File: config.mk
export PLATFORM = asap7
export DESIGN_NAME = uart_rx_fifo
export DESIGN_NICKNAME = d
export VERILOG_FILES = /design/src/rtl/uart_rx_fifo.sv
export SDC_FILE = /design/constraint.sdc
export NUM_CORES = 1
export LEC_CHECK = 0
export ABC_AREA = 0
export BUFFER_PORTS_ARGS = -buffer_cell BUFx2_ASAP7_75t_R
export CORE_MARGIN = 1
export CORE_UTILIZATION = 65
export CORNER = TC
export DETAILED_ROUTE_END_ITERATION = 16
export MAX_ROUTING_LAYER = M5
export PLACE_DENSITY = 0.94
export SLEW_MARGIN = 20
export SYNTH_ARGS = -nofsm -noshare
export SYNTH_HDL_FRONTEND = slang
export SYNTH_SLANG_ARGS = --single-unit
File: constraint.sdc
# times in ps, capacitances in fF
create_clock -name clk -period 1130 [get_ports clk]
set_input_delay 56.5 -clock clk [delete_from_list [all_inputs] [get_ports clk]]
set_output_delay 56.5 -clock clk [all_outputs]
set_load 1 [all_outputs]
File: src/rtl/uart_rx_fifo.sv
// uart_rx_fifo
//   Receive-side frame buffer behind the UART receiver. Each completed frame
//   (a `done` pulse, or the rising edge of `stop_error`) becomes one entry of
//   {frame_err, parity_err, data} in a DEPTH-entry circular FIFO. Entries are
//   presented first-word-fall-through on a valid/ready read port.
//
// Parameters
//   UART_SIZE  data bits per frame
//   DEPTH      FIFO entries (power of two, >= 2)
//
// Ports
//   clk, reset          rising-edge clock, synchronous active-high reset
//   rx_data, done       receiver data word and its one-cycle strobe
//   crc_error           receiver parity-error level, captured with each event
//   stop_error          receiver framing-error level; rising edge = event
//   flush               discard all entries (and any same-cycle event)
//   clear_overflow      clear the sticky overflow flag
//   rd_valid/rd_ready   read handshake; pop when both are high
//   rd_data, rd_parity_err, rd_frame_err   head entry
//   count, empty, full  registered occupancy
//   overflow            sticky: an event was dropped because the FIFO was full
//   err_drop_count      saturating count of discarded error events
//
// Build option
//   UART_RX_FIFO_ERR_DROP_EN: when defined, events carrying a parity or
//   framing error are counted in err_drop_count instead of being stored.
//   When undefined, every event is stored and err_drop_count reads 0.

module uart_rx_fifo #(
  parameter int UART_SIZE = 8,
  parameter int DEPTH     = 16
) (
  input  logic                       clk,
  input  logic                       reset,
  input  logic [UART_SIZE-1:0]       rx_data,
  input  logic                       done,
  input  logic                       crc_error,
  input  logic                       stop_error,
  input  logic                       flush,
  input  logic                       clear_overflow,
  output logic                       rd_valid,
  input  logic                       rd_ready,
  output logic [UART_SIZE-1:0]       rd_data,
  output logic                       rd_parity_err,
  output logic                       rd_frame_err,
  output logic [$clog2(DEPTH):0]     count,
  output logic                       empty,
  output logic                       full,
  output logic                       overflow,
  output logic [7:0]                 err_drop_count
);

  localparam int AW = $clog2(DEPTH);
  localparam int CW = AW + 1;
  localparam int EW = UART_SIZE + 2;

  // Entry layout: [EW-1] frame_err, [EW-2] parity_err, [UART_SIZE-1:0] data
  logic [EW-1:0] mem [DEPTH];

  logic          stop_err_q_reg;
  logic [AW-1:0] wr_ptr_reg, wr_ptr_next;
  logic [AW-1:0] rd_ptr_reg, rd_ptr_next;
  logic [CW-1:0] count_reg, count_next;
  logic          empty_reg, full_reg;
  logic          overflow_reg;
  logic [EW-1:0] head_reg;

  logic          frame_evt;
  logic          push_evt;
  logic          store_evt;
  logic          pop;
  logic          wr_en;
  logic          ovf_drop;
  logic          head_bypass;
  logic [EW-1:0] wr_entry;

  // A held framing error yields a single event on its rising edge only.
  assign frame_evt = stop_error & ~stop_err_q_reg;
  assign push_evt  = done | frame_evt;
  assign wr_entry  = {frame_evt, crc_error,
                      frame_evt ? {UART_SIZE{1'b0}} : rx_data};

  assign pop = ~empty_reg & rd_ready;

`ifdef UART_RX_FIFO_ERR_DROP_EN
  logic       is_err;
  logic       err_evt;
  logic [7:0] err_drop_count_reg;

  assign is_err    = frame_evt | crc_error;
  assign store_evt = push_evt & ~is_err;
  // Events discarded by flush do not count as error drops.
  assign err_evt   = push_evt & is_err & ~flush;

  always_ff @(posedge clk) begin
    if (reset) begin
      err_drop_count_reg <= 8'd0;
    end else if (err_evt && err_drop_count_reg != 8'hFF) begin
      err_drop_count_reg <= err_drop_count_reg + 8'd1;
    end
  end

  assign err_drop_count = err_drop_count_reg;
`else
  assign store_evt      = push_evt;
  assign err_drop_count = 8'd0;
`endif

  // A full FIFO still accepts a push when the head is popped in the same cycle.
  assign wr_en    = store_evt & ~flush & (~full_reg | pop);
  assign ovf_drop = store_evt & ~flush & full_reg & ~pop;

  always_comb begin
    wr_ptr_next = wr_ptr_reg;
    rd_ptr_next = rd_ptr_reg;
    count_next  = count_reg;
    if (flush) begin
      wr_ptr_next = '0;
      rd_ptr_next = '0;
      count_next  = '0;
    end else begin
      if (wr_en) wr_ptr_next = wr_ptr_reg + AW'(1);
      if (pop)   rd_ptr_next = rd_ptr_reg + AW'(1);
      count_next = count_reg + CW'(wr_en) - CW'(pop);
    end
  end

  // The new entry lands exactly where the next head will be read (FIFO was
  // empty, or held one entry that is being popped): forward it directly.
  assign head_bypass = wr_en & (wr_ptr_reg == rd_ptr_next);

  // Storage array, no reset so it maps onto RAM.
  always_ff @(posedge clk) begin
    if (!reset && wr_en) begin
      mem[wr_ptr_reg] <= wr_entry;
    end
  end

  always_ff @(posedge clk) begin
    if (reset) begin
      stop_err_q_reg <= 1'b0;
      wr_ptr_reg     <= '0;
      rd_ptr_reg     <= '0;
      count_reg      <= '0;
      empty_reg      <= 1'b1;
      full_reg       <= 1'b0;
      overflow_reg   <= 1'b0;
      head_reg       <= '0;
    end else begin
      stop_err_q_reg <= stop_error;
      wr_ptr_reg     <= wr_ptr_next;
      rd_ptr_reg     <= rd_ptr_next;
      count_reg      <= count_next;
      empty_reg      <= (count_next == '0);
      full_reg       <= (count_next == CW'(DEPTH));
      // Drop wins over a simultaneous clear.
      if (ovf_drop) begin
        overflow_reg <= 1'b1;
      end else if (clear_overflow) begin
        overflow_reg <= 1'b0;
      end
      // Head register only reloads when the head actually changes, so the
      // rd_* outputs stay put while nothing is popped or newly exposed.
      if (head_bypass) begin
        head_reg <= wr_entry;
      end else if (pop) begin
        head_reg <= mem[rd_ptr_next];
      end
    end
  end

  assign rd_valid      = ~empty_reg;
  assign rd_data       = head_reg[UART_SIZE-1:0];
  assign rd_parity_err = head_reg[UART_SIZE];
  assign rd_frame_err  = head_reg[UART_SIZE+1];
  assign count         = count_reg;
  assign empty         = empty_reg;
  assign full          = full_reg;
  assign overflow      = overflow_reg;

endmodule

==> results of run 1 <==
power by group through the flow:
| stage | Combinational (mW) | Sequential (mW) | Clock [mW] |
|---|---|---|---|
| after CTS | 0.0581 | 0.219 | 0.161 |
| after detailed placement | 0.0577 | 0.225 | 0 |
| final | 0.0589 | 0.218 | 0.162 |
| after global routing | 0.0611 | 0.219 | 0.167 |
| after global placement | 0.0569 | 0.225 | 0 |
| after floorplan | 0.0517 | 0.224 | 0 |
per-layer routing:
layer | vias to the layer above | part of all wire | track usage
M4 | 51 | 0.14 | 0.03252
M6 | 0 | 0 | -
M2 | 5037 | 0.38 | 0.3061
M3 | 700 | 0.47 | 0.2295
M7 | - | 0 | -
M1 | 3597 | - | -
M5 | 0 | 0.015 | 0.02426
stage by stage:
| stage | area, um2 | setup slack (ps) | utilization |
|---|---|---|---|
| detailed placement | 134.6 | 623.8 | 0.6525 |
| global placement | 134.6 | 629.2 | 0.6525 |
| floorplan | 136.7 | 735.7 | - |
| finish | 140.9 | 672.9 | 0.6829 |
| global route | 140.9 | 659.9 | 0.6829 |
| CTS | 140.6 | 669.2 | 0.6815 |
worst paths after layout:
path / startpoint / end / slack [ps] / cells past startpoint
max: rd_ptr_reg[1] / head_reg[8] / 673 / 8
min: stop_error / stop_err_q_reg / 11 / 3
max reg2reg: rd_ptr_reg[1] / head_reg[8] / 673 / 8
min reg2reg: mem[7][2] / mem[7][2] / 65 / 2
kinds of logic (layout without fill, tap and decap cells):
family	after synthesis	count (layout)	synth area share
and+or+nand+nor	444	444	0.2900
AOI/OAI and AO/OA	312	312	0.2296
DFF	187	187	0.3999
buffers and inverters	134	106	0.06801
xor gates and xnor gates	9	9	0.01069
adders and majority gates	1	1	0.001497
other	1	8	0.0003208
worst max-delay path, cell delays in order, from the launching register on:
cell	delay (ps)
DFFHQNx1	51
BUFx3	48
NOR2x1	42
AND3x1	31
NOR3x1	77
XNOR2x2	60
NOR3x1	43
NOR3x1	54
AO21x2	39
Yosys cell counts, types with 2 or more instances:
master    count  share of area
AO32x1       18          0.015
INVx1        32          0.010
OA211x2       5         0.0043
OR4x1         3         0.0022
OA31x2        2         0.0032
AO31x2        2         0.0034
BUFx2        84          0.045
AND2x2       61          0.039
OAI21x1      11         0.0094
BUFx3        15         0.0096
DFFHQNx1    187           0.40
NAND2x1      37          0.024
AND4x1        2         0.0015
NOR2x1      154          0.099
AND3x1       58          0.037
OR2x2        43          0.028
AO221x1      11          0.012
OR3x1        77          0.049
AO21x2        9         0.0067
NOR3x1        5         0.0059
XNOR2x2       8         0.0094
AO21x1      150          0.096
BUFx6f        3         0.0032
OA21x2      100          0.075
layout make-up:
class / count / area [um2]
sequential: 187 / 54.53
tie: 8 / 0.3499
fill: 944 / 65.42
clock buffer: 23 / 4.476
multi-input combinational: 766 / 72.51
tap: 106 / 3.091
clock inverter: 9 / 1.298
inverter: 32 / 1.400
timing repair buffer: 42 / 3.251
what timing repair did:
| action | 4_1_cts | 5_1_grt |
|---|---|---|
| endpoints found under the hold margin | 2 | 0 |
| setup buffers | 0 | 0 |
| hold buffers | 3 | 0 |
==> results.toml, run 1 <==
[run_status]
status = "complete, no violations"

[clock_network]
clock_latency_ps = 87
clock_sink_count = 187
clockBufferDepth = 2
cts-buffers-inserted = 17
root_buffer = "BUFx4"
cts_tree = "built"
post_cts_resized = 0
h-tree-depth = 4
clk_pin_slew_ps = 17

[placement]
dp_hpwl_um = 1708
port_buffers = 34
placedCellCount = 1136
routabilityCongestion = 0.6680

[sta]
max_slew_margin = 0.2413
hold_slack_ps = 10.93
period_minus_slack_ps = 457.1
post-route-period-util = 0.4045
tightest_slew_ps = 242.8
setup_viol = 0
maxSlewViolCount = 0
finalSetupTns_ps = 0
finClkSkew_ps = 6.168
rsz0062_at_grt = "false"
max_freq_ghz = 2.188
finalHoldViolCount = 0

[pwr]
power_frac_seq = 0.497
power.density_nw_per_um2 = 3118
combPwrFrac = 0.134
p_leak_nw = 140.7
p_int_uw = 327.4
swShare = 0.2543
finalPower_uw = 439.3
p_sw_uw = 111.7
clkPwrFrac = 0.369
ir_drop_uv = 1454

[routing]
vias_per_cell = 8.001
detail_route.wl_per_cell_um = 2.283
detailroute.via_count = 9385
drtAntennaViolNets = 0
drt-initial-drc-count = 283
route.m4.wl_um = 377
wl_um = 2678
wl_m2_um = 1013
wl_m3_um = 1247
drc = 0
dr.pass1.iters = 6

[floorplanning]
die-area_um2 = 271.7
core_region_area_um2 = 206.3
placementRows = 53
start_util = 0.6609
dieWidth_um = 16.48
die_y_um = 16.48
ios = 43

[run]
maxCapViolCount = 0

[global_routing]
grt_max_degree = 46
grt_pass1_wl_um = 4176
grt_overflow = 0
grt_pass1_vias = 8202
track_usage = 0.1576

[cells_and_area]
diodes = 0
layout-drive-gt1-share = 0.2877
final_nets = 1071
area_delta_synth_final_pct = 3.336
fin_cells = 1173
layout_common_cells = "187 x DFFHQNx1, 154 x NOR2x1, 150 x AO21x1"
final_common_cell = "DFFHQNx1"
largest_register_ffs = 160

[setup_path]
cp.arrival_ps = 536
critical_path_class = "register to register"
worstSetupStartpointType = "register"
cp_max_fo = 41
crit_path_end_kind = "register"
required_ps = 1209

[synth]
synth_top_flop_cell = "DFFHQNx1"
synth-seq-cells = 187
yosysWarnings = 1
synth_area_per_cell_um2 = 0.1253
async_flop_share = 0
synthCells = 1088
netlist-cell-type-count = 35
synth_seq_area_share = 0.3999
synth_area_um2 = 136.4

[worst_hold_path]
min_path_type = "input pin to register"
(Power assumes the default switching activity.)
==> run 2: changes to the inputs <==
--- a/config.mk
+++ b/config.mk
@@ -5,14 +5,14 @@
 export SDC_FILE = /design/constraint.sdc
 export NUM_CORES = 1
 export LEC_CHECK = 0
-export ABC_AREA = 0
+export ABC_AREA = 1
 export BUFFER_PORTS_ARGS = -buffer_cell BUFx2_ASAP7_75t_R
 export CORE_MARGIN = 1
-export CORE_UTILIZATION = 65
+export CORE_UTILIZATION = 62
 export CORNER = TC
 export DETAILED_ROUTE_END_ITERATION = 16
 export MAX_ROUTING_LAYER = M5
-export PLACE_DENSITY = 0.94
+export PLACE_DENSITY = 0.91
 export SLEW_MARGIN = 20
 export SYNTH_ARGS = -nofsm -noshare
 export SYNTH_HDL_FRONTEND = slang
==> constraint.sdc (replaced) <==
# times in ps, capacitances in fF
create_clock -name clk -period 473 [get_ports clk]
set_input_delay 23.65 -clock clk [delete_from_list [all_inputs] [get_ports clk]]
set_output_delay 23.65 -clock clk [all_outputs]
set_load 1 [all_outputs]
==> run 2 against run 1 <==
Compared with the run above:
- synthesized area rose by 7.2%
- total power rose to 2.7 times the previous value
- maximum frequency rose by 14%
- critical endpoint is now full
- largest cell class unchanged
==> results.toml, run 2 <==
[run_status]
status = "complete, no violations"

[cells_and_area]
final_common_cell = "AO21x1"
final_nets = 1255
largest_register_ffs = 160
finish.utilization = 0.6685
layout-drive-gt1-share = 0.1176
fill_cells = 1085
area_delta_synth_final_pct = 5.718
layout_common_cells = "234 x AO21x1, 189 x NOR2x1, 187 x DFFHQNx1"
diodes = 0

[setup_path]
crit_path_end_kind = "register"
setup.worst_path.start = "empty"
critPathMaxStageDelay_ps = 68
slowest_stage = "DFFHQNx1"
cp.arrival_ps = 480
worstSetupStartpointType = "register"
crit_chain = "AND2x2 -> NOR2x1 -> NOR2x1 -> XOR2x2 -> NAND2x1 -> FAx1 -> INVx1 -> NOR2x1 -> AO32x1 -> XOR2x2 -> AND2x2 -> INVx1 -> NOR2x1"
r2r_start = "empty"
cp_max_fo = 8
critical_path_class = "register to register"
crit_top_cell = "NOR2x1"
r2r_setup_slack_ps = 71
required_ps = 550

[floorplanning]
start_util = 0.6323
placementRows = 56
core_region_area_um2 = 231.1
ios = 43
dieWidth_um = 17.35
die-area_um2 = 301.1
die_y_um = 17.35

[worst_hold_path]
hp-start = "rx_data[0]"
min_path_type = "input pin to register"

[routing]
drtAntennaViolNets = 0
vias_per_cell = 7.382
detailroute.via_count = 10050
drt-initial-drc-count = 229
detail_route.wl_per_cell_um = 2.117
wl_um = 2883
drc = 0
dr.pass1.iters = 3

[synth]
yosysWarnings = 1
synth_seq_area_share = 0.3732
yosys-top-cells-count = "234 x AO21x1, 189 x NOR2x1, 187 x DFFHQNx1"
yosysTopAreaCell = "DFFHQNx1"
synth_area_per_cell_um2 = 0.1180
synth-seq-cells = 187
synthCells = 1238
synth_top_area_share = 0.3732
synth_area_leaders = "DFFHQNx1 37%, AO21x1 14%, NOR2x1 11%"
synth_top_flop_cell = "DFFHQNx1"
netlist-cell-type-count = 25
yosysMostFrequentCell = "AO21x1"
async_flop_share = 0
synth_area_um2 = 146.1

[sta]
finClkSkew_ps = 7.255
finalSetupTns_ps = 0
finalHoldViolCount = 0
fin_ws_ps = 70.66
rsz0062_at_grt = "false"
period_minus_slack_ps = 402.3
setup_viol = 0
post-route-period-util = 0.8506
max_freq_ghz = 2.485
tightest_slew_ps = 196.5
max_slew_margin = 0.3861
maxSlewViolCount = 0

[pwr]
p_sw_uw = 336.2
p_leak_nw = 146.7
finalPower_mw = 1.180
p_int_uw = 843.7
ir_drop_uv = 4746
power.density_nw_per_um2 = 7640
swShare = 0.2849
combPwrFrac = 0.201
clkPwrFrac = 0.357
power_frac_seq = 0.442

[clock_network]
clockBufferDepth = 2
cts-buffers-inserted = 17
cts_setup_buffers = 0
clk_pin_slew_ps = 20
holdBufCountCts = 10
root_buffer = "BUFx4"
post_cts_resized = 0
clock_latency_ps = 87
clock_sink_count = 187
cts_tree = "built"
h-tree-depth = 4

[placement]
routabilityCongestion = 0.6154
port_buffers = 34
dp_hpwl_um = 1842
dpl_worst_slack_ps = 68.82

[global_routing]
grt_max_degree = 71
grt_use_m4 = 0.02647
grt_overflow = 0
track_usage = 0.1527
busiest_layer = "M2"
grt_pass1_vias = 9282
grt_use_m3 = 0.2491
use_m2 = 0.2726
grt_pass1_wl_um = 4573

[run]
maxCapViolCount = 0
## run 2: routing by layer
metal  routed length [um]  part of all wire  vias to the layer above
M3                   1483              0.51                      645
M1                      -                 -                     3934
M7                      0                 0                        -
M2                   1015              0.35                     5420
M5                     50             0.017                        0
M4                    334              0.12                       55
M6                      0                 0                        0
## run 2: stage by stage
step                      hold slack [ps]  cells  instance area (um2)
after CTS                           1.256   1361                154.4
after global routing               0.5162   1362                154.5
final                               4.283   1362                154.5
after detailed placement            49.22   1320                147.3
after floorplan                     30.71   1245                146.4
after global placement              49.09   1320                147.3
## run 2: logic make-up after synthesis
group | after synthesis | share of synthesized area
compound gates | 420 | 0.2883
xor+xnor | 10 | 0.01098
fa+ha+maj | 1 | 0.001397
buf+inv | 238 | 0.09241
flops | 187 | 0.3732
other cells | 1 | 0.0002994
simple gates | 381 | 0.2334
## run 2: final timing paths
check / endpoint / depth (start not counted)
worst max-delay path: full / 13
worst min-delay path: mem[5][0] / 3
worst max register to register: full / 13
worst min register to register: mem[15][5] / 2
## run 2: worst max-delay path, delay by kind of cell (launching register included)
| kind | cells | cell delay (ps) |
|---|---|---|
| AND/OR/NAND/NOR | 7 | 158 |
| XOR/XNOR | 2 | 70 |
| flip-flops | 1 | 68 |
| buffers and inverters | 2 | 32 |
| AO/OA/AOI/OAI | 1 | 31 |
| adder cells (fa/ha/maj) | 1 | 30 |
## run 2: power groups by stage
stage / logic (mW) / clock network, mW / registers [mW]
after floorplan: 0.206 / 0 / 0.537
after global placement: 0.230 / 0 / 0.538
after detailed placement: 0.233 / 0 / 0.539
after CTS: 0.235 / 0.421 / 0.523
after global routing: 0.247 / 0.433 / 0.523
final: 0.237 / 0.421 / 0.522
## run 2: area by class of cell
cell class,count,area [um2],share of cell area
Tie cell,8,0.3499,0.002265
Clock inverter,7,1.137,0.007363
Clock buffer,24,5.176,0.03351
Timing Repair Buffer,70,5.701,0.03691
Sequential cell,187,54.53,0.3530
Multi-Input combinational cell,812,78.03,0.5052
Tap cell,112,3.266,0.02114
Inverter,142,6.269,0.04059
==> run 3: changes to the inputs <==
--- a/config.mk
+++ b/config.mk
@@ -7,12 +7,13 @@
 export LEC_CHECK = 0
 export ABC_AREA = 1
 export BUFFER_PORTS_ARGS = -buffer_cell BUFx2_ASAP7_75t_R
+export CORE_ASPECT_RATIO = 1.5
 export CORE_MARGIN = 1
-export CORE_UTILIZATION = 62
+export CORE_UTILIZATION = 40
 export CORNER = TC
 export DETAILED_ROUTE_END_ITERATION = 16
 export MAX_ROUTING_LAYER = M5
-export PLACE_DENSITY = 0.91
+export PLACE_DENSITY = 0.67
 export SLEW_MARGIN = 20
 export SYNTH_ARGS = -nofsm -noshare
 export SYNTH_HDL_FRONTEND = slang
==> run 3 against run 2 <==
Compared with the run above:
- clock power is 29% higher
- total power increased by 10%
- maximum frequency down 0.90%
- non-clock buffer count fell by 2
- worst setup slack lost 3.7 ps
- critical endpoint is now head_reg[6]
==> results.toml, run 3 (synthesized netlist as in run 2, its figures left out) <==
[setup_path]
crit_top_cell = "AOI21x1"
cp.arrival_ps = 466
worstSetupStartpointType = "register"
crit_chain = "NAND2x2 -> NOR3x1 -> AOI21x1 -> NAND2x2 -> XOR2x2 -> NOR2x1 -> AOI21x1 -> BUFx3 -> AOI21x1 -> NAND2x1 -> AOI21x1"
crit_buf_inv = 1
required_ps = 533
critPathMaxStageDelay_ps = 67
crit_path_end_kind = "register"
cp_max_fo = 20
crit_family = "simple AND/OR/NAND/NOR gates"
slowest_stage = "DFFHQNx1"
critical_path_class = "register to register"

[cells_and_area]
diodes = 0
layout-drive-gt1-share = 0.1169
fill_cells = 1831
layout_common_cells = "234 x AO21x1, 189 x NOR2x1, 187 x DFFHQNx1"
multi_input_area_um2 = 78.03
largest_register_ffs = 160
regArea_um2 = 54.53
final_nets = 1253
final_common_cell = "AO21x1"
area_delta_synth_final_pct = 8.203

[pwr]
p_leak_nw = 151.0
p_sw_uw = 339.3
power_frac_seq = 0.404
power.density_nw_per_um2 = 8240
p_int_uw = 963.2
clkPwrFrac = 0.417
combPwrFrac = 0.179
ir_drop_uv = 4534
swShare = 0.2605

[clock_network]
clock_sink_count = 187
clk_pin_slew_ps = 14
cts-buffers-inserted = 17
h-tree-depth = 4
cts_setup_buffers = 0
post_cts_resized = 0
holdBufCountCts = 9
clock_latency_ps = 82
root_buffer = "BUFx8"
cts_tree = "built"
clockBufferDepth = 2

[sta]
tightest_slew_ps = 195.2
setup_viol = 0
max_freq_ghz = 2.463
period_minus_slack_ps = 406.0
maxSlewViolCount = 0
max_slew_margin = 0.3901
finalHoldViolCount = 0
finalSetupTns_ps = 0
post-route-period-util = 0.8583
rsz0062_at_grt = "false"
hold_slack_ps = 10.49
finClkSkew_ps = 8.443

[floorplanning]
dieWidth_um = 17.60
core_region_area_um2 = 361.1
ios = 43
start_util = 0.4046
die-area_um2 = 447.2
die_y_um = 25.41
placementRows = 86

[routing]
drt-initial-drc-count = 120
vias_per_cell = 6.693
dr.pass1.iters = 3
detail_route.wl_per_cell_um = 1.989
wl_um = 2826
drtAntennaViolNets = 0
drc = 0
detailroute.via_count = 9511

[global_routing]
grt_max_degree = 71
grt_overflow = 0
track_usage = 0.1034
grt_pass1_wl_um = 4498
grt_pass1_vias = 8759

[placement]
routabilityCongestion = 0.6060
dp_hpwl_um = 1863
port_buffers = 34

[worst_hold_path]
min_path_type = "input pin to register"

[run]
maxCapViolCount = 0

[run_status]
status = "complete, no violations"
[run 3: changes by cell type in the layout (fill, tap and decap cells not counted), sizes merged]
| cell | previous run | this run |
|---|---|---|
| BUF | 94 | 96 |
| CKINVDC | 2 | 0 |
| INV | 147 | 146 |
[run 3: layout make-up]
| cell class | count | area share |
|---|---|---|
| sequential | 187 | 0.3449 |
| timing repair buffer | 68 | 0.03624 |
| clock buffer | 28 | 0.04962 |
| tie | 8 | 0.002213 |
| tap | 172 | 0.03173 |
| multi-input combinational | 812 | 0.4936 |
| clock inverter | 4 | 0.002029 |
| inverter | 142 | 0.03966 |
[run 3: routing by layer]
layer | vias up | wire length [um] | global-route usage
M5 | 0 | 42 | 0.01634
M1 | 3931 | - | -
M3 | 316 | 1503 | 0.1721
M2 | 5228 | 1124 | 0.1771
M6 | 0 | 0 | -
M4 | 36 | 155 | 0.01801
M7 | - | 0 | -
[run 3: power by group through the flow]
stage / clock [mW] / combinational (mW) / sequential [mW]
final: 0.544 / 0.233 / 0.526
after global routing: 0.563 / 0.245 / 0.526
after detailed placement: 0 / 0.232 / 0.539
after floorplan: 0 / 0.206 / 0.537
after CTS: 0.550 / 0.233 / 0.526
after global placement: 0 / 0.231 / 0.538
[run 3: path summary, 6_finish.rpt]
kind	end	cells past startpoint	slack (ps)	start
max reg2reg	head_reg[6]	11	67	empty
min	mem[14][3]	3	10	rx_data[3]
min reg2reg	mem[15][5]	2	67	mem[15][5]
max	head_reg[6]	11	67	empty
[run 3: through the flow]
step	cells	area [um2]	setup WS (ps)	utilization	total power [mW]
after floorplan	1245	146.4	86.48	-	0.7422
after global placement	1380	149.3	73.75	0.4134	0.7690
after detailed placement	1380	149.3	68.48	0.4134	0.7704
after CTS	1421	158.1	73.21	0.4378	1.309
after global routing	1421	158.1	54.58	0.4378	1.335
final	1421	158.1	67.01	0.4378	1.303
[run 3: worst min-delay path: stages]
cell,delay (ps)
BUFx2,15
AND2x2,33
AO21x1,29
